This run uses the IHP SG13G2 PDK with a modified .lib file. The gates' delay, capacitance and power values were changed, so the results differ from those of the original IHP SG13G2. The other PDK files (.lef, .gds, wire RC) are unchanged.

$ cat config.mk
export PLATFORM = ihp-sg13g2
export DESIGN_NAME = treasure_color_classifier
export DESIGN_NICKNAME = d
export VERILOG_FILES = /design/src/rtl/treasure_color_pkg.sv /design/src/rtl/treasure_color_classifier_classify.sv /design/src/rtl/treasure_color_classifier.sv
export SDC_FILE = /design/constraint.sdc
export NUM_CORES = 1
export LEC_CHECK = 0
export BUFFER_PORTS_ARGS = -buffer_cell sg13g2_buf_2
export CORE_MARGIN = 20
export CORE_UTILIZATION = 44
export CTS_CLUSTER_DIAMETER = 200
export DETAILED_ROUTE_END_ITERATION = 10
export LIB_FILES = /design/modified/sg13g2_stdcell_typ_1p20V_25C.lib
export PLACE_DENSITY = 0.69
export SLEW_MARGIN = 10
export SYNTH_ARGS = -nofsm -noshare
export SYNTH_HDL_FRONTEND = slang
export SYNTH_SLANG_ARGS = --single-unit
export TNS_END_PERCENT = 5
$ cat constraint.sdc
create_clock -name CLK -period 1.65 [get_ports CLK]
set_input_delay 0.33 -clock CLK [delete_from_list [all_inputs] [get_ports CLK]]
set_output_delay 0.33 -clock CLK [all_outputs]
set_load 0.01 [all_outputs]
$ cat src/rtl/treasure_color_pkg.sv
// ============================================================================
// treasure_color_pkg : shared result codes, RGB332 field helpers, FSM states
// Rev 1.0
// ============================================================================
`timescale 1ns/1ps
`default_nettype none

package treasure_color_pkg;

   localparam int SCREEN_WIDTH  = 176;
   localparam int SCREEN_HEIGHT = 144;

   localparam logic [1:0] RES_NONE = 2'b00;
   localparam logic [1:0] RES_BLUE = 2'b01;
   localparam logic [1:0] RES_RED  = 2'b10;

   typedef enum logic [1:0] {
      ST_IDLE   = 2'd0,
      ST_ACCUM  = 2'd1,
      ST_DECIDE = 2'd2,
      ST_COMMIT = 2'd3
   } state_t;

   function automatic logic [2:0] rgb332_r(input logic [7:0] pix);
      return pix[7:5];
   endfunction

   function automatic logic [2:0] rgb332_g(input logic [7:0] pix);
      return pix[4:2];
   endfunction

   function automatic logic [1:0] rgb332_b(input logic [7:0] pix);
      return pix[1:0];
   endfunction

   // Counters stick at full scale instead of wrapping back to a small value.
   function automatic logic [14:0] sat_inc15(input logic [14:0] cnt, input logic hit);
      if (hit && (cnt != 15'h7FFF))
         return cnt + 15'd1;
      return cnt;
   endfunction

endpackage

`default_nettype wire

$ cat src/rtl/treasure_color_classifier_classify.sv
// ============================================================================
// rgb332_color_classify : combinational RGB332 pixel -> {is_red, is_blue}
// Rev 1.0
// ============================================================================
`timescale 1ns/1ps
`default_nettype none

module rgb332_color_classify
   import treasure_color_pkg::*;
#(
   parameter logic [2:0] RED_MIN   = 3'd5,
   parameter logic [1:0] BLUE_MIN  = 2'd2,
   parameter logic [2:0] OTHER_MAX = 3'd2
) (
   input  logic [7:0] i_pixel,
   output logic       o_is_red,
   output logic       o_is_blue
);

   logic [2:0] w_r;
   logic [2:0] w_g;
   logic [1:0] w_b;

   assign w_r = rgb332_r(i_pixel);
   assign w_g = rgb332_g(i_pixel);
   assign w_b = rgb332_b(i_pixel);

   assign o_is_red  = (w_r >= RED_MIN) && (w_g <= OTHER_MAX) && (w_b == 2'd0);
   assign o_is_blue = (w_b >= BLUE_MIN) && (w_r <= OTHER_MAX) && (w_g <= OTHER_MAX);

endmodule

`default_nettype wire

$ cat src/rtl/treasure_color_classifier.sv
// ============================================================================
// treasure_color_classifier : per-frame red/blue pixel count with debounced result
// Rev 1.0
// ============================================================================
`timescale 1ns/1ps
`default_nettype none

module treasure_color_classifier
   import treasure_color_pkg::*;
#(
   parameter int         WIDTH         = SCREEN_WIDTH,
   parameter int         HEIGHT        = SCREEN_HEIGHT,
   parameter logic [2:0] RED_MIN       = 3'd5,
   parameter logic [1:0] BLUE_MIN      = 2'd2,
   parameter logic [2:0] OTHER_MAX     = 3'd2,
   parameter int         COUNT_THRESH  = 2000,
   parameter int         STABLE_FRAMES = 3
) (
   input  logic        CLK,
   input  logic        RESET_N,
   input  logic [7:0]  PIXEL_IN,
   input  logic [9:0]  VGA_PIXEL_X,
   input  logic [9:0]  VGA_PIXEL_Y,
   output logic [1:0]  RESULT,
   output logic        RESULT_VALID,
   output logic [14:0] RED_COUNT,
   output logic [14:0] BLUE_COUNT
);

   localparam int                  c_stab_w = $clog2(STABLE_FRAMES + 1);
   localparam logic [9:0]          c_width  = 10'(WIDTH);
   localparam logic [9:0]          c_height = 10'(HEIGHT);
   localparam logic [9:0]          c_last_x = 10'(WIDTH - 1);
   localparam logic [9:0]          c_last_y = 10'(HEIGHT - 1);
   localparam logic [14:0]         c_thresh = 15'(COUNT_THRESH);
   localparam logic [c_stab_w-1:0] c_stable = c_stab_w'(STABLE_FRAMES);

   // PIXEL_IN is the registered M9K read of the previous cycle's X/Y
   logic [9:0]          r_x_d;
   logic [9:0]          r_y_d;
   logic                r_inwin_d;
   state_t              r_state;
   logic [14:0]         r_acc_red;
   logic [14:0]         r_acc_blue;
   logic [1:0]          r_frame_dec;
   logic [1:0]          r_cand;
   logic [c_stab_w-1:0] r_stable;

   logic                w_inwin;
   logic                w_is_red;
   logic                w_is_blue;
   logic                w_red_hit;
   logic                w_blue_hit;
   logic                w_first;
   logic                w_last;
   logic [1:0]          w_frame_dec;
   logic [c_stab_w-1:0] w_stable_next;

   rgb332_color_classify #(
      .RED_MIN   (RED_MIN),
      .BLUE_MIN  (BLUE_MIN),
      .OTHER_MAX (OTHER_MAX)
   ) u_classify (
      .i_pixel   (PIXEL_IN),
      .o_is_red  (w_is_red),
      .o_is_blue (w_is_blue)
   );

   assign w_inwin    = (VGA_PIXEL_X < c_width) && (VGA_PIXEL_Y < c_height);
   assign w_red_hit  = r_inwin_d & w_is_red;
   assign w_blue_hit = r_inwin_d & w_is_blue;
   assign w_first    = (r_x_d == 10'd0) && (r_y_d == 10'd0);
   assign w_last     = (r_x_d == c_last_x) && (r_y_d == c_last_y);

   always_comb begin
      w_frame_dec = RES_NONE;
      if ((r_acc_red > r_acc_blue) && (r_acc_red >= c_thresh))
         w_frame_dec = RES_RED;
      else if ((r_acc_blue > r_acc_red) && (r_acc_blue >= c_thresh))
         w_frame_dec = RES_BLUE;
   end

   // A repeated decision walks the stable count up to its ceiling; a new one restarts it.
   always_comb begin
      w_stable_next = c_stab_w'(1);
      if (r_frame_dec == r_cand)
         w_stable_next = (r_stable >= c_stable) ? c_stable : r_stable + c_stab_w'(1);
   end

   always_ff @(posedge CLK or negedge RESET_N) begin
      if (!RESET_N) begin
         r_x_d        <= 10'd0;
         r_y_d        <= 10'd0;
         r_inwin_d    <= 1'b0;
         r_state      <= ST_IDLE;
         r_acc_red    <= 15'd0;
         r_acc_blue   <= 15'd0;
         r_frame_dec  <= RES_NONE;
         r_cand       <= RES_NONE;
         r_stable     <= '0;
         RESULT       <= RES_NONE;
         RESULT_VALID <= 1'b0;
         RED_COUNT    <= 15'd0;
         BLUE_COUNT   <= 15'd0;
      end else begin
         r_x_d        <= VGA_PIXEL_X;
         r_y_d        <= VGA_PIXEL_Y;
         r_inwin_d    <= w_inwin;
         RESULT_VALID <= 1'b0;
         case (r_state)
            ST_IDLE: begin
               if (w_first) begin
                  r_acc_red  <= {14'd0, w_red_hit};
                  r_acc_blue <= {14'd0, w_blue_hit};
                  r_state    <= ST_ACCUM;
               end
            end
            ST_ACCUM: begin
               // Origin seen again means the frame was cut short: start over.
               if (w_first) begin
                  r_acc_red  <= {14'd0, w_red_hit};
                  r_acc_blue <= {14'd0, w_blue_hit};
               end else begin
                  r_acc_red  <= sat_inc15(r_acc_red, w_red_hit);
                  r_acc_blue <= sat_inc15(r_acc_blue, w_blue_hit);
                  if (w_last)
                     r_state <= ST_DECIDE;
               end
            end
            ST_DECIDE: begin
               RED_COUNT   <= r_acc_red;
               BLUE_COUNT  <= r_acc_blue;
               r_frame_dec <= w_frame_dec;
               r_state     <= ST_COMMIT;
            end
            ST_COMMIT: begin
               r_cand       <= r_frame_dec;
               r_stable     <= w_stable_next;
               if (w_stable_next == c_stable)
                  RESULT <= r_frame_dec;
               RESULT_VALID <= 1'b1;
               r_state      <= ST_IDLE;
            end
            default: r_state <= ST_IDLE;
         endcase
      end
   end

endmodule

`default_nettype wire
$ cat ihp-sg13g2_excerpts/config.mk
# From ihp-sg13g2/config.mk (excerpt)
# A value set with ?= is a default, which the design's own settings replace.
export DONT_USE_CELLS += \
sg13g2_lgcp_1 \
sg13g2_sighold \
sg13g2_slgcp_1 \
sg13g2_dfrbp_2
export CORE_MARGIN ?= 17.5
export PLACE_DENSITY ?= 0.65
export MIN_ROUTING_LAYER    ?= Metal2
export MAX_ROUTING_LAYER    ?= Metal5
$ cat ihp-sg13g2_excerpts/tech.lef
# From ihp-sg13g2/lef/sg13g2_tech.lef (excerpt)
LAYER Metal1
  TYPE ROUTING ;
  DIRECTION HORIZONTAL ;
  PITCH 0.42 ;
  WIDTH 0.16 ;
END Metal1
LAYER Metal2
  TYPE ROUTING ;
  DIRECTION VERTICAL ;
  PITCH 0.48 ;
  WIDTH 0.20 ;
END Metal2
LAYER Metal3
  TYPE ROUTING ;
  DIRECTION HORIZONTAL ;
  PITCH 0.42 ;
  WIDTH 0.20 ;
END Metal3
LAYER Metal4
  TYPE ROUTING ;
  DIRECTION VERTICAL ;
  PITCH 0.48 ;
  WIDTH 0.20 ;
END Metal4
LAYER Metal5
  TYPE ROUTING ;
  DIRECTION HORIZONTAL ;
  PITCH 0.42 ;
  WIDTH 0.20 ;
END Metal5
# From ihp-sg13g2/lef/sg13g2_stdcell.lef (excerpt)
SITE CoreSite
  CLASS CORE ;
  SIZE 0.48 BY 3.78 ;
END CoreSite
$ cat ihp-sg13g2_excerpts/setRC.tcl
# From ihp-sg13g2/setRC.tcl (excerpt)
# Resistance in kohm and capacitance in pF, per um of wire. Final timing uses extracted values instead.
set_layer_rc -layer Metal2 -resistance 2.53519E-03 -capacitance 1.69121E-04
set_layer_rc -layer Metal3 -resistance 1.54329E-03 -capacitance 1.82832E-04
set_layer_rc -layer Metal4 -resistance 6.31424E-04 -capacitance 1.66454E-04
set_layer_rc -layer Metal5 -resistance 6.84051E-04 -capacitance 8.57431E-05
set_wire_rc -signal -resistance 2.07259E-03 -capacitance 1.73072E-04
set_wire_rc -clock -resistance 2.48603E-03 -capacitance 1.44812E-04
$ cat ihp-sg13g2_excerpts/modified/cells.lib
/* Modified .lib (not the original IHP SG13G2 values) */
/* An excerpt, not the whole library; the values are the modified ones that the flow read. It holds,
   for a selection of cell families, the type with the most instances after synthesis (run 1). Some
   cells of the worst setup path after synthesis (run 1) are included. Some of that path's arcs have
   their delay table, with only the index points near the path's slews and loads. Of an arc's
   conditions, only those that set its delay on the path are kept. The other tables are samples, cut
   to their first index points. Everything else is left out. */
/* /design/modified/sg13g2_stdcell_typ_1p20V_25C.lib (modified) */
library (sg13g2_stdcell_typ_1p20V_25C) {
  delay_model : table_lookup;
  capacitive_load_unit (1,pf);
  leakage_power_unit : "1pW";
  time_unit : "1ns";
  voltage_unit : "1V";
  input_threshold_pct_fall : 50;
  input_threshold_pct_rise : 50;
  nom_voltage : 1.2;
  output_threshold_pct_fall : 50;
  output_threshold_pct_rise : 50;
  slew_lower_threshold_pct_fall : 20;
  slew_lower_threshold_pct_rise : 20;
  slew_upper_threshold_pct_fall : 80;
  slew_upper_threshold_pct_rise : 80;
  power_lut_template (POWER_7x7ds1) {
    variable_1 : input_transition_time;
    variable_2 : total_output_net_capacitance;
  }
  lu_table_template (TIMING_DELAY_7x7ds1) {
    variable_1 : input_net_transition;
    variable_2 : total_output_net_capacitance;
  }
  power_lut_template (passive_POWER_7x1ds1) {
    variable_1 : input_transition_time;
  }
  cell (sg13g2_a21o_1) {
    area : 12.7008;
    pin (X) {
      direction : "output";
      function : "((A1*A2)+B1)";
      max_capacitance : 0.3;
      timing () {
        related_pin : "B1";
        timing_sense : positive_unate;
        timing_type : combinational;
        when : "(A1 * !A2)";
        cell_fall (TIMING_DELAY_7x7ds1) {
          index_1 ("0.0186, 0.0966");
          index_2 ("0.001, 0.0234, 0.039");
          values ( \
            "0.091943, 0.157848, 0.194515", \
            "0.125001, 0.191286, 0.228277" \
          );
        }
      }
    }
    pin (A1) {
      direction : "input";
      capacitance : 0.00350568;
    }
    pin (A2) {
      direction : "input";
      capacitance : 0.00362147;
    }
    pin (B1) {
      direction : "input";
      capacitance : 0.0033948;
    }
  }
  cell (sg13g2_a21oi_1) {
    area : 9.072;
    cell_leakage_power : 70.9757;
    pin (Y) {
      direction : "output";
      function : "!((A1*A2)+B1)";
      max_capacitance : 0.3;
    }
    pin (A1) {
      direction : "input";
      capacitance : 0.00388796;
    }
    pin (A2) {
      direction : "input";
      capacitance : 0.00393384;
    }
    pin (B1) {
      direction : "input";
      capacitance : 0.00371299;
    }
  }
  cell (sg13g2_and2_1) {
    area : 9.072;
    cell_leakage_power : 137.61;
    pin (X) {
      direction : "output";
      function : "(A*B)";
      max_capacitance : 0.3;
      timing () {
        related_pin : "A";
        timing_sense : positive_unate;
        timing_type : combinational;
        cell_rise (TIMING_DELAY_7x7ds1) {
          index_1 ("0.0186, 0.0966");
          index_2 ("0.001, 0.0234, 0.039");
          values ( \
            "0.0470712, 0.0959082, 0.126937", \
            "0.0699259, 0.119454, 0.150429" \
          );
        }
      }
    }
    pin (A) {
      direction : "input";
      capacitance : 0.0031782;
    }
    pin (B) {
      direction : "input";
      capacitance : 0.00317015;
    }
  }
  cell (sg13g2_buf_1) {
    area : 7.2576;
    cell_leakage_power : 57.3648;
    pin (X) {
      direction : "output";
      function : "A";
      max_capacitance : 0.3;
      timing () {
        related_pin : "A";
        timing_sense : positive_unate;
        timing_type : combinational;
        cell_rise (TIMING_DELAY_7x7ds1) {
          index_1 ("0.0186, 0.0966");
          index_2 ("0.001, 0.0234, 0.039");
          values ( \
            "0.0372757, 0.0864863, 0.119168", \
            "0.0622307, 0.111921, 0.144656" \
          );
        }
      }
    }
    pin (A) {
      direction : "input";
      capacitance : 0.0027387;
    }
  }
  cell (sg13g2_dfrbpq_1) {
    area : 48.9888;
    cell_leakage_power : 439.044;
    pin (Q) {
      direction : "output";
      function : "IQ";
      max_capacitance : 0.3;
      timing () {
        related_pin : "CLK";
        timing_sense : non_unate;
        timing_type : rising_edge;
        cell_rise (TIMING_DELAY_7x7ds1) {
          index_1 ("0.0186, 0.0966, 0.174");
          index_2 ("0.001, 0.0234");
          values ( \
            "0.112545, 0.15952", \
            "0.139596, 0.186985", \
            "0.158077, 0.20538" \
          );
        }
      }
    }
    pin (CLK) {
      direction : "input";
      capacitance : 0.00254811;
      internal_power () {
        rise_power (passive_POWER_7x1ds1) {
          index_1 ("0.0186, 0.0966");
          values ( \
            "0.00684902, 0.00660951" \
          );
        }
      }
    }
    pin (D) {
      direction : "input";
      capacitance : 0.00130605;
    }
    pin (RESET_B) {
      direction : "input";
      capacitance : 0.00467973;
    }
    ff (IQ,IQN) {
      clear : "RESET_B'";
      clocked_on : "CLK";
      next_state : "D";
    }
  }
  cell (sg13g2_inv_1) {
    area : 5.4432;
    cell_leakage_power : 34.6518;
    pin (Y) {
      direction : "output";
      function : "!(A)";
      max_capacitance : 0.3;
      timing () {
        related_pin : "A";
        timing_sense : negative_unate;
        timing_type : combinational;
        cell_rise (TIMING_DELAY_7x7ds1) {
          index_1 ("0.0186, 0.0966, 0.174");
          index_2 ("0.001, 0.0234");
          values ( \
            "0.0170687, 0.0704644", \
            "0.0330617, 0.105725", \
            "0.0410512, 0.133655" \
          );
        }
      }
    }
    pin (A) {
      direction : "input";
      capacitance : 0.00298215;
    }
  }
  cell (sg13g2_mux2_1) {
    area : 18.144;
    cell_leakage_power : 165.047;
    pin (X) {
      direction : "output";
      function : "(!S*A0)+(S*A1)";
      max_capacitance : 0.3;
      timing () {
        related_pin : "S";
        timing_sense : positive_unate;
        timing_type : combinational;
        when : "(!A0 * A1)";
        cell_fall (TIMING_DELAY_7x7ds1) {
          index_1 ("0.0966, 0.174, 0.3294");
          index_2 ("0.001, 0.0234");
          values ( \
            "0.170626, 0.251929", \
            "0.197646, 0.280604", \
            "0.239138, 0.326254" \
          );
        }
      }
      internal_power () {
        related_pin : "S";
        rise_power (POWER_7x7ds1) {
          index_1 ("0.0186, 0.0966, 0.174");
          index_2 ("0.001, 0.0234, 0.039");
          values ( \
            "0.00580913, 0.00605272, 0.00607032", \
            "0.00575068, 0.00598191, 0.00601928", \
            "0.00573071, 0.00591663, 0.00595605" \
          );
        }
      }
    }
    pin (A0) {
      direction : "input";
      capacitance : 0.00272494;
    }
    pin (A1) {
      direction : "input";
      capacitance : 0.00282692;
    }
    pin (S) {
      direction : "input";
      capacitance : 0.0049493;
    }
  }
  cell (sg13g2_nand2_1) {
    area : 7.2576;
    cell_leakage_power : 82.0581;
    pin (Y) {
      direction : "output";
      function : "!(A*B)";
      max_capacitance : 0.3;
    }
    pin (A) {
      direction : "input";
      capacitance : 0.00331882;
    }
    pin (B) {
      direction : "input";
      capacitance : 0.00342484;
    }
  }
  cell (sg13g2_nand4_1) {
    area : 10.8864;
    pin (Y) {
      direction : "output";
      function : "!(A*B*C*D)";
      max_capacitance : 0.3;
      timing () {
        related_pin : "D";
        timing_sense : negative_unate;
        timing_type : combinational;
        cell_fall (TIMING_DELAY_7x7ds1) {
          index_1 ("0.0186, 0.0966");
          index_2 ("0.001, 0.0234, 0.039");
          values ( \
            "0.0895928, 0.281761, 0.414114", \
            "0.117498, 0.313184, 0.445927" \
          );
        }
      }
    }
    pin (A) {
      direction : "input";
      capacitance : 0.00330168;
    }
    pin (B) {
      direction : "input";
      capacitance : 0.00346189;
    }
    pin (C) {
      direction : "input";
      capacitance : 0.00348343;
    }
    pin (D) {
      direction : "input";
      capacitance : 0.00344924;
    }
  }
  cell (sg13g2_nor2_1) {
    area : 7.2576;
    cell_leakage_power : 48.0956;
    pin (Y) {
      direction : "output";
      function : "!(A+B)";
      max_capacitance : 0.3;
      timing () {
        related_pin : "B";
        timing_sense : negative_unate;
        timing_type : combinational;
        cell_rise (TIMING_DELAY_7x7ds1) {
          index_1 ("0.0966, 0.174, 0.3294");
          index_2 ("0.001, 0.0234, 0.039");
          values ( \
            "0.0810624, 0.282431, 0.4078", \
            "0.0982371, 0.328664, 0.455821", \
            "0.121676, 0.409864, 0.550168" \
          );
        }
      }
    }
    pin (A) {
      direction : "input";
      capacitance : 0.00380085;
    }
    pin (B) {
      direction : "input";
      capacitance : 0.00364882;
    }
  }
  cell (sg13g2_o21ai_1) {
    area : 9.072;
    cell_leakage_power : 77.2504;
    pin (Y) {
      direction : "output";
      function : "!((A1+A2)*B1)";
      max_capacitance : 0.3;
      timing () {
        related_pin : "A1";
        timing_sense : negative_unate;
        timing_type : combinational;
        cell_rise (TIMING_DELAY_7x7ds1) {
          index_1 ("0.0186, 0.0966, 0.174");
          index_2 ("0.001, 0.0234, 0.039");
          values ( \
            "0.0755309, 0.252699, 0.374012", \
            "0.107744, 0.289316, 0.410949", \
            "0.128689, 0.320654, 0.442733" \
          );
        }
      }
      internal_power () {
        related_pin : "B1";
        rise_power (POWER_7x7ds1) {
          index_1 ("0.0186, 0.0966, 0.174");
          index_2 ("0.001, 0.0234, 0.039");
          values ( \
            "0.00158805, 0.00206962, 0.00206247", \
            "0.00144423, 0.0018483, 0.00188484", \
            "0.00158327, 0.00171265, 0.00184052" \
          );
        }
      }
    }
    pin (A1) {
      direction : "input";
      capacitance : 0.00343898;
    }
    pin (A2) {
      direction : "input";
      capacitance : 0.00340741;
    }
    pin (B1) {
      direction : "input";
      capacitance : 0.00327382;
    }
  }
  cell (sg13g2_or4_1) {
    area : 14.5152;
    cell_leakage_power : 109.216;
    pin (X) {
      direction : "output";
      function : "(A+B+C+D)";
      max_capacitance : 0.3;
      timing () {
        related_pin : "A";
        timing_sense : positive_unate;
        timing_type : combinational;
        cell_rise (TIMING_DELAY_7x7ds1) {
          index_1 ("0.0186, 0.0966");
          index_2 ("0.001, 0.0234");
          values ( \
            "0.06755, 0.137191", \
            "0.11063, 0.180118" \
          );
        }
      }
    }
    pin (A) {
      direction : "input";
      capacitance : 0.00269136;
    }
    pin (B) {
      direction : "input";
      capacitance : 0.00259704;
    }
    pin (C) {
      direction : "input";
      capacitance : 0.00256297;
    }
    pin (D) {
      direction : "input";
      capacitance : 0.00247758;
    }
  }
  cell (sg13g2_xnor2_1) {
    area : 14.5152;
    cell_leakage_power : 95.4358;
    pin (Y) {
      direction : "output";
      function : "!(A^B)";
      max_capacitance : 0.3;
      timing () {
        related_pin : "A";
        timing_sense : non_unate;
        timing_type : combinational;
        cell_rise (TIMING_DELAY_7x7ds1) {
          index_1 ("0.0186, 0.0966, 0.174");
          index_2 ("0.001, 0.0234, 0.039");
          values ( \
            "0.0500444, 0.171502, 0.254239", \
            "0.0753828, 0.201096, 0.284169", \
            "0.0911234, 0.226658, 0.310448" \
          );
        }
      }
    }
    pin (A) {
      direction : "input";
      capacitance : 0.00522826;
    }
    pin (B) {
      direction : "input";
      capacitance : 0.00473213;
    }
  }
}
Results with the modified .lib:
# --- After elaboration in Yosys (flattened, before gate mapping) ---
# Index checks and enable logic that the tools add are counted.
word_totals:
  ff_bits: 92
  input_bits: 30
op_classes:
  add_sub_neg: 3
  n_lt_le_gt_ge: 11
  eq_ne: 14
  muxes: 25
  n_bitwise: 2
  n_reduce_logical: 20
op_table:
  columns: ["op", "count"]
  rows:
  - ["$mux 15", 8]
  - ["$pmux 15 s2", 2]
  - ["$add 15x1->15 const B", 2]
  - ["$ge 15x11->1 const B", 2]
  - ["$gt 15x15->1", 2]
  - ["$ne 15x15->1 const B", 2]
  - ["$eq 10x8->1 const B", 2]
  - ["$logic_not 10->1", 2]
  - ["$lt 10x8->1 const B", 2]
  - ["$mux 2", 6]
  - ["$logic_and 1x1->1", 11]
  - ["$reduce_and 3->1", 3]
  - ["$mux 1", 8]
  - ["$pmux 2 s4", 1]
  - ["$eq 2x2->1 const B", 3]
  - ["$le 3x2->1 const B", 2]
  - ["$ne 2x2->1 const B", 3]
  - ["$ne 3x3->1 const B", 2]
  - ["$ge 2x2->1 const B", 2]
  - ["$logic_not 2->1", 2]
  - ["$ge 3x3->1 const B", 1]
  - ["$add 2x1->2 const B", 1]
  - ["$and 1x1->1", 2]
  - ["$eq 2x1->1 const B", 1]
  - ["3 further kinds", 3]

# --- Longest topological paths before layout ---
# Gate-level depths: netlist (run 1).
logic_depth:
  depth_word: 11
  depth_mapped: 9

# --- By module ---
# Synthesis (run 1) repeated with hierarchy kept, for this count alone.
unflattened:
  hier_cells: 452
  area_unflattened_um2: 8208.3
modules_own_cells:
  columns: ["mod", "n_inst", "cells_each", "area_per_inst_um2", "seq_area_each_um2"]
  rows:
  - ["treasure_color_classifier", 1, 445, 8121.2, 4507.0]
  - ["rgb332_color_classify", 1, 7, 87.1, 0.0]

# --- Worst setup path after synthesis (run 1) ---
# Ideal clock, no wire load.
synth_path:
  path_kind: "in2reg"
  from: "input PIXEL_IN[7]"
  to: "register r_acc_red[3]"
  t_arrival_ns: 1.314
  path_slack_ns: 0.250
  path_stages: 6
  path_buffers: 0
  cell_sequence: "nor2b_1 nand4_1 nor2_1 nand4_1 mux2_1 a21o_1"
synth_between:
  elab_chain_len: 10
synth_lines:
  columns: ["element", "line", "source"]
  rows:
  - ["start, declared", "treasure_color_classifier.sv:21", "input logic [7:0] PIXEL_IN,"]
  - ["$ge 3x3->1", "treasure_color_classifier_classify.sv:28", "assign o_is_red = (w_r >= RED_MIN) && (w_g <= OTHER_MAX) && (w_b == 2'd0);"]
  - ["$logic_and 1x1->1 (2 in series)", "treasure_color_classifier_classify.sv:28", null]
  - ["$and 1x1->1", "treasure_color_classifier.sv:70", "assign w_red_hit = r_inwin_d & w_is_red;"]
  - ["$logic_and 1x1->1", "treasure_color_pkg.sv:38", "if (hit && (cnt != 15'h7FFF))"]
  - ["$mux 1", "treasure_color_pkg.sv:38", null]
  - ["$mux 1", "treasure_color_classifier.sv:120", "if (w_first) begin"]
  - ["$mux 1", "treasure_color_classifier.sv:110", "case (r_state)"]
  - ["$ne 3x3->1 (no line)", null, null]
  - ["$reduce_and 3->1 (no line)", null, null]
  - ["end signal, assigned", "treasure_color_classifier.sv:113", "r_acc_red <= {14'd0, w_red_hit};"]
  - ["end signal, assigned", "treasure_color_classifier.sv:121", "r_acc_red <= {14'd0, w_red_hit};"]
  - ["end signal, assigned", "treasure_color_classifier.sv:124", "r_acc_red <= sat_inc15(r_acc_red, w_red_hit);"]
  - ["end, declared", "treasure_color_classifier.sv:43", "logic [14:0] r_acc_red;"]
# Every way passes these cells. The select of a mux whose other input is x is not followed.
# A chain may end at the register's enable or synchronous reset.

# --- Worst setup path after layout (run 1) ---
layout_path:
  from: "register r_acc_blue[14]"
  to: "register r_frame_dec[1]"
layout_between:
  elab_chain_len: 3
layout_lines:
  columns: ["element", "line", "source"]
  rows:
  - ["start, declared", "treasure_color_classifier.sv:44", "logic [14:0] r_acc_blue;"]
  - ["start signal, assigned", "treasure_color_classifier.sv:114", "r_acc_blue <= {14'd0, w_blue_hit};"]
  - ["start signal, assigned", "treasure_color_classifier.sv:122", "r_acc_blue <= {14'd0, w_blue_hit};"]
  - ["start signal, assigned", "treasure_color_classifier.sv:125", "r_acc_blue <= sat_inc15(r_acc_blue, w_blue_hit);"]
  - ["$gt 15x15->1", "treasure_color_classifier.sv:77", "if ((r_acc_red > r_acc_blue) && (r_acc_red >= c_thresh))"]
  - ["$logic_and 1x1->1", "treasure_color_classifier.sv:77", null]
  - ["$mux 2", "treasure_color_classifier.sv:77", null]
  - ["end signal, assigned", "treasure_color_classifier.sv:133", "r_frame_dec <= w_frame_dec;"]
  - ["end, declared", "treasure_color_classifier.sv:45", "logic [1:0] r_frame_dec;"]
# Every way passes these cells.

# --- The excerpt's cells in the synthesized netlist (run 1) ---
synth_cells_by_type:
  columns: ["cell", "count", "area_um2"]
  rows:
  - ["dfrbpq_1", 92, 4507.0]
  - ["o21ai_1", 59, 535.2]
  - ["nand2_1", 38, 275.8]
  - ["buf_1", 32, 232.2]
  - ["nor2_1", 30, 217.7]
  - ["a21oi_1", 24, 217.7]
  - ["mux2_1", 21, 381.0]
  - ["nand4_1", 18, 196.0]
  - ["inv_1", 18, 98.0]
  - ["and2_1", 9, 81.6]
  - ["xnor2_1", 8, 116.1]
  - ["a21o_1", 7, 88.9]
  - ["or4_1", 4, 58.1]
  - ["other types (17)", 98, 1059.5]
  - ["total", 458, 8064.9]

# --- Cell delays on the worst setup path before layout (run 1) ---
# Ideal clock, no wire load.
synth_path_start:
  path_kind: "in2reg"
  port_arrival_ns: 0.3300
synth_arcs:
  columns: ["cell", "pins", "edge_in_out", "input_transition_ns", "fanout", "load_cap_pF", "arc_delay_ns"]
  rows:
  - ["nor2b_1", "B_N to Y", "rise to rise", 0.0000, 1, 0.0036, 0.1099]
  - ["nand4_1", "D to Y", "rise to fall", 0.0674, 2, 0.0071, 0.1598]
  - ["nor2_1", "B to Y", "fall to rise", 0.1337, 5, 0.0173, 0.2456]
  - ["nand4_1", "B to Y", "rise to fall", 0.2360, 1, 0.0049, 0.1753]
  - ["mux2_1", "S to X", "fall to fall", 0.1265, 1, 0.0033, 0.1895]
  - ["a21o_1", "B1 to X", "fall to fall", 0.0453, 1, 0.0013, 0.1042]
synth_capture:
  t_arrival_ns: 1.3143
  required_time_ns: 1.5643
  path_slack_ns: 0.2500

Results with the modified .lib:
==> summary.txt, run 1 <==
Status
  – Outcome: complete, but fails checks
  – Failing checks: max-fanout violations

Final layout
  – Antenna cells: 0
  – Synthesis-to-layout area growth: 14.4%
  – Share of cells above drive strength 1: 15.6%
  – Total Nets Final: around 590

Synth
  – Synth warnings: 1
  – Post-synthesis net count: roughly 490
  – Average size of a mapped cell: 17.6 um2
  – Synth Register Bits: just over 90
  – Top cells by area, synth: dfrbpq_1, o21ai_1, mux2_1
  – Post-synth top area cell: dfrbpq_1
  – Mapped cell area: a little over 8000 um2
  – Post-Syn Instances: approximately 460
  – Synth top area share: 55.9%
  – Register area share after synthesis: between 50% and 60%
  – Post-synthesis cell type count: 30

Global routing
  – Vias in the first global route: roughly 3600
  – Total Routing Usage GR: approximately 6.7%
  – Grt total ovfl: 0
  – Largest net degree at the start of global routing: 17
  – Initial antenna violation count: 0
  – First-pass GRT wire length: 23.7 mm

Worst setup path
  – Required time of the critical path: around 1.8 ns
  – Reg2Reg Depth: 6
  – Reg2Reg Launch Point: r_acc_blue[14]
  – Crit-path leading delay family: simple AND/OR/NAND/NOR gates
  – CP arrival: roughly 1.6 ns
  – CP Capture Type: register
  – Slowest CP cell: or4_1
  – Startpoint Class: register
  – Worst flop-to-flop path endpoint: r_frame_dec[1]
  – Cell Chain, Critical Path: xnor2_1 > nand4_1 > or4_1 > nor3_1 > nor3_1 > a21o_1
  – Crit path largest cell delay: roughly 0.26 ns
  – Max FO, Critical Path: 6
  – Crit-path most repeated cell: nor3_1
  – R2R setup slack: roughly 0.20 ns
  – Kind of critical path: register to register
  – Worst Path Buf+Inv: 0

Floorplan
  – Die H: 175 um
  – N_taps: 0
  – Initial Util: a little under half
  – Area of the die: ~30000 um2
  – IO Pins: 63
  – Die W: between 150 and 200 um
  – Core area: about 18000 um2
  – Rows: 35

Timing
  – Worst setup margin: ~0.2 ns
  – Max-slew headroom: between 80% and 90%
  – Setup TNS: 0 ns
  – Max-fanout violation count: 1
  – Fin crit share: 88.1%
  – Fin crit period: roughly 1.5 ns
  – Clock Skews: 0.00899 ns
  – Setup repair after global routing missed its margin: false
  – Max Slew Vio Count: 0
  – Final Hold Viols: 0
  – Final setup vio count: 0
  – Least-Margin Pin Slew: between 0.3 and 0.4 ns
  – Peak Freq: around 690 MHz

Clocking
  – CTS root buf: buf_4
  – Worst-path clk slew: roughly 0.03 ns
  – CTS Hold Bufs: 0
  – CTS Sinks: just over 90
  – Worst-Skew Late Latency: approximately 0.27 ns
  – Post CTS Setup Buffer Count: 0
  – Total CTS buffers: 17
  – CTS H-tree depth: 4
  – Max Root-Sink Buffers: 2
  – CTS tree: built

Placed design
  – Dpl hpwl: approximately 12 mm
  – Gpl congestion: 0.546
  – Pre-CTS setup slack: ~0.075 ns
  – I/O Buffers: just over 60

Worst hold path
  – Hold path cells: 1
  – Critical hold path startpoint: VGA_PIXEL_X[0]
  – Hold Crit Class: input port to register
  – WHS Endpoint: r_x_d[0]

Route
  – Post-route DRC violation count: 0
  – DRT Pass-1 Iters: 4
  – Total Wirelength: approximately 15 mm
  – Vias: around 3600
  – DR iter-0 viols: about 180
  – Routed Antenna Nets: 0
  – Vias per Instance: 6.35
  – Post-DR wirelength/cell: 26.3 um

Pwr
  – LEAKAGE: 309 nW
  – VDD IR-drop max: 6720 uV
  – PD cells: 336 nW/um2

Job
  – Max-cap violations: 0
-- final cells by class --
type                       instances  area, um2
multi-input combinational        312       3210
inverter                          18       98.0
sequential                        92       4510
timing repair buffer             120        991
clock buffer                      21        421
fill                            1009       8620
-- cells by family (layout without fill, tap and decap cells) --
logic type	count (synthesis)	after routing	synth area share, %
AO/OA/AOI/OAI	99	99	11.9
XOR/XNOR	11	11	1.98
buffers and inverters	54	159	4.72
flip-flops	92	92	55.9
multiplexers	21	21	4.72
AND/OR/NAND/NOR	181	181	20.8
-- registers in the layout, summed over array words and instances (netlist names), 2 cells and up --
register / flops
BLUE_COUNT: 15
RED_COUNT: 15
r_acc_blue: 15
r_acc_red: 15
r_x_d: 10
r_y_d: 10
RESULT: 2
r_cand: 2
r_frame_dec: 2
r_stable: 2
r_state: 2
-- stage by stage --
step | power, W | hold WS (ns) | cells | utilization (%) | cell area (um2)
2_1_floorplan | 0.00189 | 0.224 | 458 | - | 8070
3_3_place_gp | 0.00194 | 0.223 | 542 | 49.2 | 8770
3_5_place_dp | 0.00194 | 0.227 | 542 | 49.2 | 8770
4_1_cts | 0.00313 | 0.110 | 563 | 51.5 | 9190
5_1_grt | 0.00322 | 0.0985 | 563 | 51.7 | 9230
6_report | 0.00310 | 0.129 | 563 | 51.7 | 9230
-- synth_stat cells (all sizes together) --
library cell,number
nand3b,2
nand3,12
or4,4
a21o,7
nand4,18
and2,9
xor2,3
and4,8
a221oi,5
buf,36
dfrbpq,92
a21oi,24
inv,18
nor2,30
or3,1
o21ai,59
and3,7
xnor2,8
nor3,9
nor4,7
or2,3
a22oi,4
nor2b,14
nand2,39
nand2b,18
mux2,21
-- placed cells by master (no fill, tap or decap), drive strengths merged --
master,count
nand2,39
nand3,12
nor2b,14
or4,4
nor3,9
buf,141
nand2b,18
a221oi,5
and4,8
or2,3
xor2,3
nand3b,2
nand4,18
nor4,7
and2,9
a21o,7
mux2,21
dfrbpq,92
a22oi,4
o21ai,59
and3,7
or3,1
a21oi,24
nor2,30
inv,18
xnor2,8
-- worst max path at each step --
stage	endpoint	start	depth (start not counted)	slack [ns]
after global placement	r_acc_red[11]	PIXEL_IN[7]	8	0.12
after floorplan	r_acc_red[3]	PIXEL_IN[7]	6	0.25
after CTS	r_acc_red[12]	r_y_d[9]	9	0.09
after global routing	r_acc_red[13]	r_y_d[3]	9	0.02
after detailed placement	r_acc_red[12]	PIXEL_IN[7]	9	0.08
final	r_frame_dec[1]	r_acc_blue[14]	6	0.20
-- report_power, final --
group | switching (W) | internal, W
Combinational | 0.0000395 | 0.0000220
Clock | 0.000542 | 0.000626
Sequential | 0.00000846 | 0.00186
-- routing by layer --
metal / up-vias / global-route usage, % / routed length [um] / share of wire [%]
Metal5: - / 0 / 33 / 0.22
Metal4: 4 / 0 / 637 / 4.3
Metal3: 97 / 10.6 / 6720 / 45
Metal2: 1602 / 16.8 / 7430 / 50
Metal1: 1873 / - / - / -
-- repair_timing --
action,4_1_cts,5_1_grt
hold endpoints to repair,0,0
resized for setup,0,3
setup endpoints to repair,0,21
(Power assumes the default switching activity.)
==> run 2: changes to the inputs <==
--- a/config.mk
+++ b/config.mk
@@ -8,6 +8,7 @@
 export BUFFER_PORTS_ARGS = -buffer_cell sg13g2_buf_2
 export CORE_MARGIN = 20
 export CORE_UTILIZATION = 44
+export CTS_BUF_LIST = sg13g2_buf_16
 export CTS_CLUSTER_DIAMETER = 200
 export DETAILED_ROUTE_END_ITERATION = 10
 export LIB_FILES = /design/modified/sg13g2_stdcell_typ_1p20V_25C.lib
Results with the modified .lib:
==> summary.txt, run 2 (synthesis gave the netlist of run 1 again) <==
Route
  – Routed wl Metal3: 6.76 mm (was 6.72 mm)
  – Metal2 WL: 7.79 mm (was 7.43 mm)
  – Vias per Instance: 6.35 (about the same)
  – Vias: 3575 (was 3576)
  – Total Wirelength: 15.0 mm (was 14.8 mm)
  – DR iter-0 viols: 141 (was 182)
  – Post-route DRC violation count: 0 (unchanged)
  – Metal4 wire length: 443 um (was 637 um)
  – Post-DR wirelength/cell: 26.6 um (was 26.3 um)
  – Routed Antenna Nets: 0 (unchanged)
  – DRT Pass-1 Iters: 4 (unchanged)

Placed design
  – Dpl hpwl: 11.6 mm (unchanged)
  – Gpl congestion: 0.546 (unchanged)
  – Placed inst area: 8770 um2 (unchanged)
  – I/O Buffers: 62 (unchanged)

Timing
  – Final Hold Viols: 0 (unchanged)
  – Clock Skews: 0.0128 ns (was 0.00899 ns)
  – Fin crit share: 89.3% (was 88.1%)
  – Setup repair after global routing missed its margin: false (unchanged)
  – Max-slew headroom: 86.2% (about the same)
  – Max Slew Vio Count: 0 (unchanged)
  – Max-fanout violation count: 1 (unchanged)
  – Hold slack: 0.227 ns (was 0.129 ns)
  – Setup TNS: 0 ns (unchanged)
  – Least-Margin Pin Slew: 0.347 ns (was 0.346 ns)
  – Fin crit period: 1.47 ns (was 1.45 ns)
  – Peak Freq: 679 MHz (was 688 MHz)
  – Final setup vio count: 0 (unchanged)

Worst setup path
  – CP Capture Type: register (unchanged)
  – Reg2Reg Depth: 6 (unchanged)
  – R2R setup slack: 0.18 ns (was 0.20 ns)
  – Kind of critical path: register to register (unchanged)
  – Worst flop-to-flop path endpoint: r_frame_dec[1] (unchanged)
  – Startpoint Class: register (unchanged)
  – CP arrival: 1.56 ns (was 1.63 ns)
  – Reg2Reg Launch Point: r_acc_blue[14] (unchanged)
  – Max FO, Critical Path: 6 (unchanged)
  – Required time of the critical path: 1.73 ns (was 1.83 ns)

Clocking
  – Worst-Skew Late Latency: 0.17 ns (was 0.27 ns)
  – CTS resizes: 0 (unchanged)
  – CTS tree: built (unchanged)
  – Max Root-Sink Buffers: 2 (unchanged)
  – CTS H-tree depth: 4 (unchanged)
  – CTS Hold Bufs: 0 (unchanged)
  – Worst-path clk slew: 0.02 ns (was 0.03 ns)
  – Total CTS buffers: 17 (unchanged)
  – CTS root buf: buf_16 (was buf_4)
  – CTS Sinks: 92 (unchanged)
  – Post CTS Setup Buffer Count: 0 (unchanged)

Status
  – Outcome: complete, but fails checks (unchanged)
  – Failing checks: max-fanout violations (unchanged)

Pwr
  – PD cells: 404 nW/um2 (was 336 nW/um2)
  – VDD IR-drop max: 6210 uV (was 6720 uV)
  – Post-layout power: 0.00388 W (was 0.00310 W)
  – LEAKAGE: 304 nW (was 309 nW)

Job
  – Max-cap violations: 0 (unchanged)

Final layout
  – Final core utilization: 53.8% (was 51.7%)
  – Antenna cells: 0 (unchanged)
  – Most frequent cells in the layout: dfrbpq_1, buf_2, o21ai_1 (unchanged)
  – Most common cell after layout, fill and taps aside: dfrbpq_1 (unchanged)
  – Final cell area excluding filler cells: 9600 um2 (was 9230 um2)
  – # fillers: 974 (was 1009)
  – Synthesis-to-layout area growth: 19.0% (was 14.4%)
  – Share of cells above drive strength 1: 15.6% (unchanged)
  – Total Nets Final: 591 (unchanged)

Worst hold path
  – Hold path cells: 2 (was 1)
  – WHS Endpoint: RED_COUNT[10] (was r_x_d[0])
  – Hold Crit Class: register to register (was input port to register)
  – Critical hold path startpoint: RED_COUNT[10] (was VGA_PIXEL_X[0])

Floorplan
  – Core area: 17800 um2 (unchanged)
  – Die H: 175 um (unchanged)
  – Initial Util: 45.2% (unchanged)
  – IO Pins: 63 (unchanged)
  – Die W: 175 um (unchanged)
  – Area of the die: 30800 um2 (unchanged)
  – Rows: 35 (unchanged)
  – N_taps: 0 (unchanged)

Global routing
  – Total Routing Usage GR: 6.69% (about the same)
  – Grt total ovfl: 0 (unchanged)
  – First-pass GRT wire length: 23.8 mm (was 23.7 mm)
  – Initial antenna violation count: 0 (unchanged)
  – Vias in the first global route: 3645 (was 3619)
  – Largest net degree at the start of global routing: 17 (unchanged)
==> run 2: report_power, final <==
part	total [W]	switching [W]	internal, W
clock	0.00194	0.000699	0.00124
combinational	0.0000618	0.0000398	0.0000220
sequential	0.00187	0.00000842	0.00187
total	0.00388	0.000747	0.00313
==> run 2: cell type report <==
cell class / instances / area (um2) / share of cell area (%)
inverter: 18 / 98.0 / 1.02
multi-input combinational: 312 / 3210 / 33.4
sequential: 92 / 4510 / 47.0
timing repair buffer: 120 / 991 / 10.3
clock inverter: 4 / 21.8 / 0.227
clock buffer: 17 / 771 / 8.03
==> run 2: metrics by stage <==
step,worst slack (ns),cells
global placement,0.121,542
CTS,0.0789,563
floorplan,0.250,458
detailed placement,0.0751,542
finish,0.177,563
global route,0.0113,563
==> run 2: worst max-delay path: stages (launching register included) <==
cell and delay [ns]:
dfrbpq_1 0.20, xnor2_1 0.11, nand4_1 0.24, or4_1 0.26, nor3_1 0.25, nor3_1 0.18, a21o_1 0.14
==> run 2: worst max path at each step <==
stage                    from              to  slack, ns  depth (start not counted)
2_1_floorplan     PIXEL_IN[7]    r_acc_red[3]       0.25                          6
3_3_place_gp      PIXEL_IN[7]   r_acc_red[11]       0.12                          8
3_5_place_dp      PIXEL_IN[7]   r_acc_red[12]       0.08                          9
4_1_cts              r_y_d[9]    r_acc_red[1]       0.08                          9
5_1_grt              r_y_d[9]    r_acc_red[1]       0.01                          9
6_report       r_acc_blue[14]  r_frame_dec[1]       0.18                          6
==> run 2: routing by layer <==
| metal | part of all wire (%) | track usage (%) | vias up |
|---|---|---|---|
| Metal5 | 0 | 0 | - |
| Metal4 | 3.0 | 0.191 | 0 |
| Metal3 | 45 | 10.5 | 84 |
| Metal2 | 52 | 16.8 | 1615 |
| Metal1 | - | - | 1876 |
==> run 3: changes to the inputs <==
--- a/config.mk
+++ b/config.mk
@@ -5,6 +5,7 @@
 export SDC_FILE = /design/constraint.sdc
 export NUM_CORES = 1
 export LEC_CHECK = 0
+export ABC_AREA = 1
 export BUFFER_PORTS_ARGS = -buffer_cell sg13g2_buf_2
 export CORE_MARGIN = 20
 export CORE_UTILIZATION = 44
Results with the modified .lib:
==> summary.txt, run 3 <==
Status
  – Outcome: complete, but fails checks (unchanged)
  – Failing checks: max-fanout violations (unchanged)

Pwr
  – PD cells: 394 nW/um2 (was 404 nW/um2)
  – Post-layout power: 0.00387 W (was 0.00388 W)
  – VDD IR-drop max: 8980 uV (was 6210 uV)
  – LEAKAGE: 305 nW (was 304 nW)

Placed design
  – Dpl hpwl: 11.7 mm (was 11.6 mm)
  – Gpl congestion: 0.551 (was 0.546)
  – I/O Buffers: 62 (unchanged)
  – Placed cells: 618 (was 542)
  – Placed inst area: 8900 um2 (was 8770 um2)

Worst hold path
  – Hold Crit Class: input port to register (was register to register)

Timing
  – Final Hold Viols: 0 (unchanged)
  – Max-fanout violation count: 1 (unchanged)
  – Final setup vio count: 0 (unchanged)
  – Least-Margin Pin Slew: 0.347 ns (about the same)
  – Fin crit period: 1.60 ns (was 1.47 ns)
  – Max Slew Vio Count: 0 (unchanged)
  – Fin crit share: 97.1% (was 89.3%)
  – Peak Freq: 624 MHz (was 679 MHz)
  – Clock Skews: 0.0107 ns (was 0.0128 ns)
  – Max-slew headroom: 86.1% (was 86.2%)
  – Setup repair after global routing missed its margin: true (was false)

Floorplan
  – N_taps: 0 (unchanged)
  – IO Pins: 63 (unchanged)
  – Core area: 18000 um2 (was 17800 um2)
  – Die W: 176 um (was 175 um)
  – Area of the die: 31100 um2 (was 30800 um2)
  – Rows: 35 (unchanged)
  – Initial Util: 45.5% (was 45.2%)
  – Die H: 176 um (was 175 um)

Worst setup path
  – Startpoint Class: register (unchanged)
  – Kind of critical path: register to register (unchanged)
  – Required time of the critical path: 1.73 ns (about the same)
  – R2R setup slack: 0.05 ns (was 0.18 ns)
  – CP arrival: 1.68 ns (was 1.56 ns)
  – Max FO, Critical Path: 8 (was 6)
  – CP Capture Type: register (unchanged)

Synth
  – Post-synthesis cell type count: 27 (was 30)
  – Post-Syn Instances: 525 (was 458)
  – Post-synthesis net count: 555 (was 488)
  – Synth top area share: 55.1% (was 55.9%)
  – Mapped cell area: 8170 um2 (was 8070 um2)
  – Average size of a mapped cell: 15.6 um2 (was 17.6 um2)
  – Top FF cell, synth: dfrbpq_1 (unchanged)
  – Synth warnings: 1 (unchanged)
  – Synth top cells by count: nand2_1, dfrbpq_1, inv_1, o21ai_1, nand3_1 (was dfrbpq_1, o21ai_1, nand2_1, buf_1, nor2_1)
  – Post-synth top area cell: dfrbpq_1 (unchanged)
  – Register area share after synthesis: 55.1% (was 55.9%)
  – Count leader, synth: nand2_1 (was dfrbpq_1)
  – Top cells by area, synth: dfrbpq_1, nand2_1, o21ai_1 (was dfrbpq_1, o21ai_1, mux2_1)
  – Synth Register Bits: 92 (unchanged)

Route
  – Post-route DRC violation count: 0 (unchanged)
  – Post-DR wirelength/cell: 23.2 um (was 26.6 um)
  – Vias: 3890 (was 3575)
  – Vias per Instance: 5.98 (was 6.35)
  – Routed Antenna Nets: 0 (unchanged)
  – Total Wirelength: 15.1 mm (was 15.0 mm)
  – DR iter-0 viols: 214 (was 141)
  – DRT Pass-1 Iters: 4 (unchanged)

Clocking
  – CTS Hold Bufs: 0 (unchanged)
  – Worst-path clk slew: 0.02 ns (about the same)
  – CTS Sinks: 92 (unchanged)
  – CTS root buf: buf_16 (unchanged)
  – CTS tree: built (unchanged)
  – Max Root-Sink Buffers: 2 (unchanged)
  – Worst-Skew Late Latency: 0.17 ns (about the same)
  – CTS H-tree depth: 4 (unchanged)
  – Total CTS buffers: 17 (unchanged)

Final layout
  – Antenna cells: 0 (unchanged)
  – Multi-input logic area: 3140 um2 (was 3210 um2)
  – Synthesis-to-layout area growth: 20.1% (was 19.0%)
  – Post-Layout Cell Count: 651 (was 563)
  – Register Area: 4510 um2 (about the same)
  – # fillers: 987 (was 974)
  – Final core utilization: 54.6% (was 53.8%)
  – Share of cells above drive strength 1: 19.0% (was 15.6%)
  – Most common cell after layout, fill and taps aside: nand2_1 (was dfrbpq_1)
  – Total Nets Final: 679 (was 591)
  – Most frequent cells in the layout: nand2_1, dfrbpq_1, buf_2 (was dfrbpq_1, buf_2, o21ai_1)
  – Final cell area excluding filler cells: 9820 um2 (was 9600 um2)

Global routing
  – Grt total ovfl: 0 (unchanged)
  – First-pass GRT wire length: 23.8 mm (about the same)
  – Vias in the first global route: 3885 (was 3645)
  – Initial antenna violation count: 0 (unchanged)
  – Largest net degree at the start of global routing: 17 (unchanged)
  – Total Routing Usage GR: 6.61% (was 6.69%)

Job
  – Max-cap violations: 0 (unchanged)
## run 3: changes by cell type in the layout (fill, tap and decap cells not counted), moves of 7 or more
cell and delta:
mux2_1 -19, nand2_2 +24, nor3_1 +13, and4_1 -7
inv_1 +32, nand2_1 +94, a21oi_1 -11, nand4_1 -10
nand2b_1 -14, o21ai_1 -15, nor2b_1 -14, nand3_1 +31
## run 3: path summary, 6_finish.rpt
check / from / to / cells after the start
min in group asynchronous: RESET_N / r_x_d[2] / 1
hold / removal: VGA_PIXEL_X[0] / r_x_d[0] / 1
setup reg to reg: r_acc_blue[0] / r_acc_blue[7] / 15
setup / recovery: r_acc_blue[0] / r_acc_blue[7] / 15
hold reg to reg: BLUE_COUNT[9] / BLUE_COUNT[9] / 2
max in group asynchronous: RESET_N / RED_COUNT[1] / 4
## run 3: timing repair
item / CTS / global route
cloned: 0 / 0
gates resized for setup: 0 / 13
pin swaps: 0 / 8
hold endpoints to repair: 0 / 0
setup buffers: 1 / 11
endpoints found under the setup margin: 1 / 28
## run 3: power breakdown
group	total, W	internal, W	switching, W
registers	0.00188	0.00187	0.00000634
clock network	0.00193	0.00124	0.000685
logic	0.0000626	0.0000218	0.0000407
total	0.00387	0.00313	0.000732
## run 3: through the flow
stage / hold slack (ns) / setup WS [ns] / setup TNS (ns)
2_1_floorplan: 0.215 / 0.100 / 0
3_3_place_gp: 0.227 / 0.110 / 0
3_5_place_dp: 0.232 / 0.0283 / 0
4_1_cts: 0.200 / 0.00656 / 0
5_1_grt: 0.191 / -0.0525 / -0.594
6_report: 0.226 / 0.0482 / 0
## run 3: area by class of cell
class                      instances  area share [%]
clock buffer                      17            7.85
inverter                          52            2.99
timing repair buffer             126            11.0
multi-input combinational        360            31.9
sequential                        92            46.0
clock inverter                     4           0.222
## run 3: metal layers
layer   vias to the layer above  global-route usage, %  wire, um
Metal1                     2051                      -         -
Metal4                        2                      0       440
Metal5                        -                      0         9
Metal3                       98                   10.9      6950
Metal2                     1739                   16.2      7700
## run 3: critical path: stages, from the launching register on
cell and delay (ns):
dfrbpq_2 0.13, nand2_2 0.07, nor2_2 0.14, nand2_2 0.10, nor2_2 0.14, nand2_2 0.11
inv_4 0.04, nand2_2 0.07, nor2_2 0.11, nand4_1 0.19, nand2_2 0.09, buf_2 0.07
nand2_2 0.08, buf_8 0.09, nand2b_1 0.04, nand2_1 0.04
## run 3: cell families after synthesis
logic type	after synthesis	share of synthesized area, %
multiplexers	2	0.444
AO/OA/AOI/OAI	68	7.92
AND/OR/NAND/NOR	287	29.2
flip-flops	92	55.1
XOR/XNOR	3	0.533
buffers and inverters	73	6.79
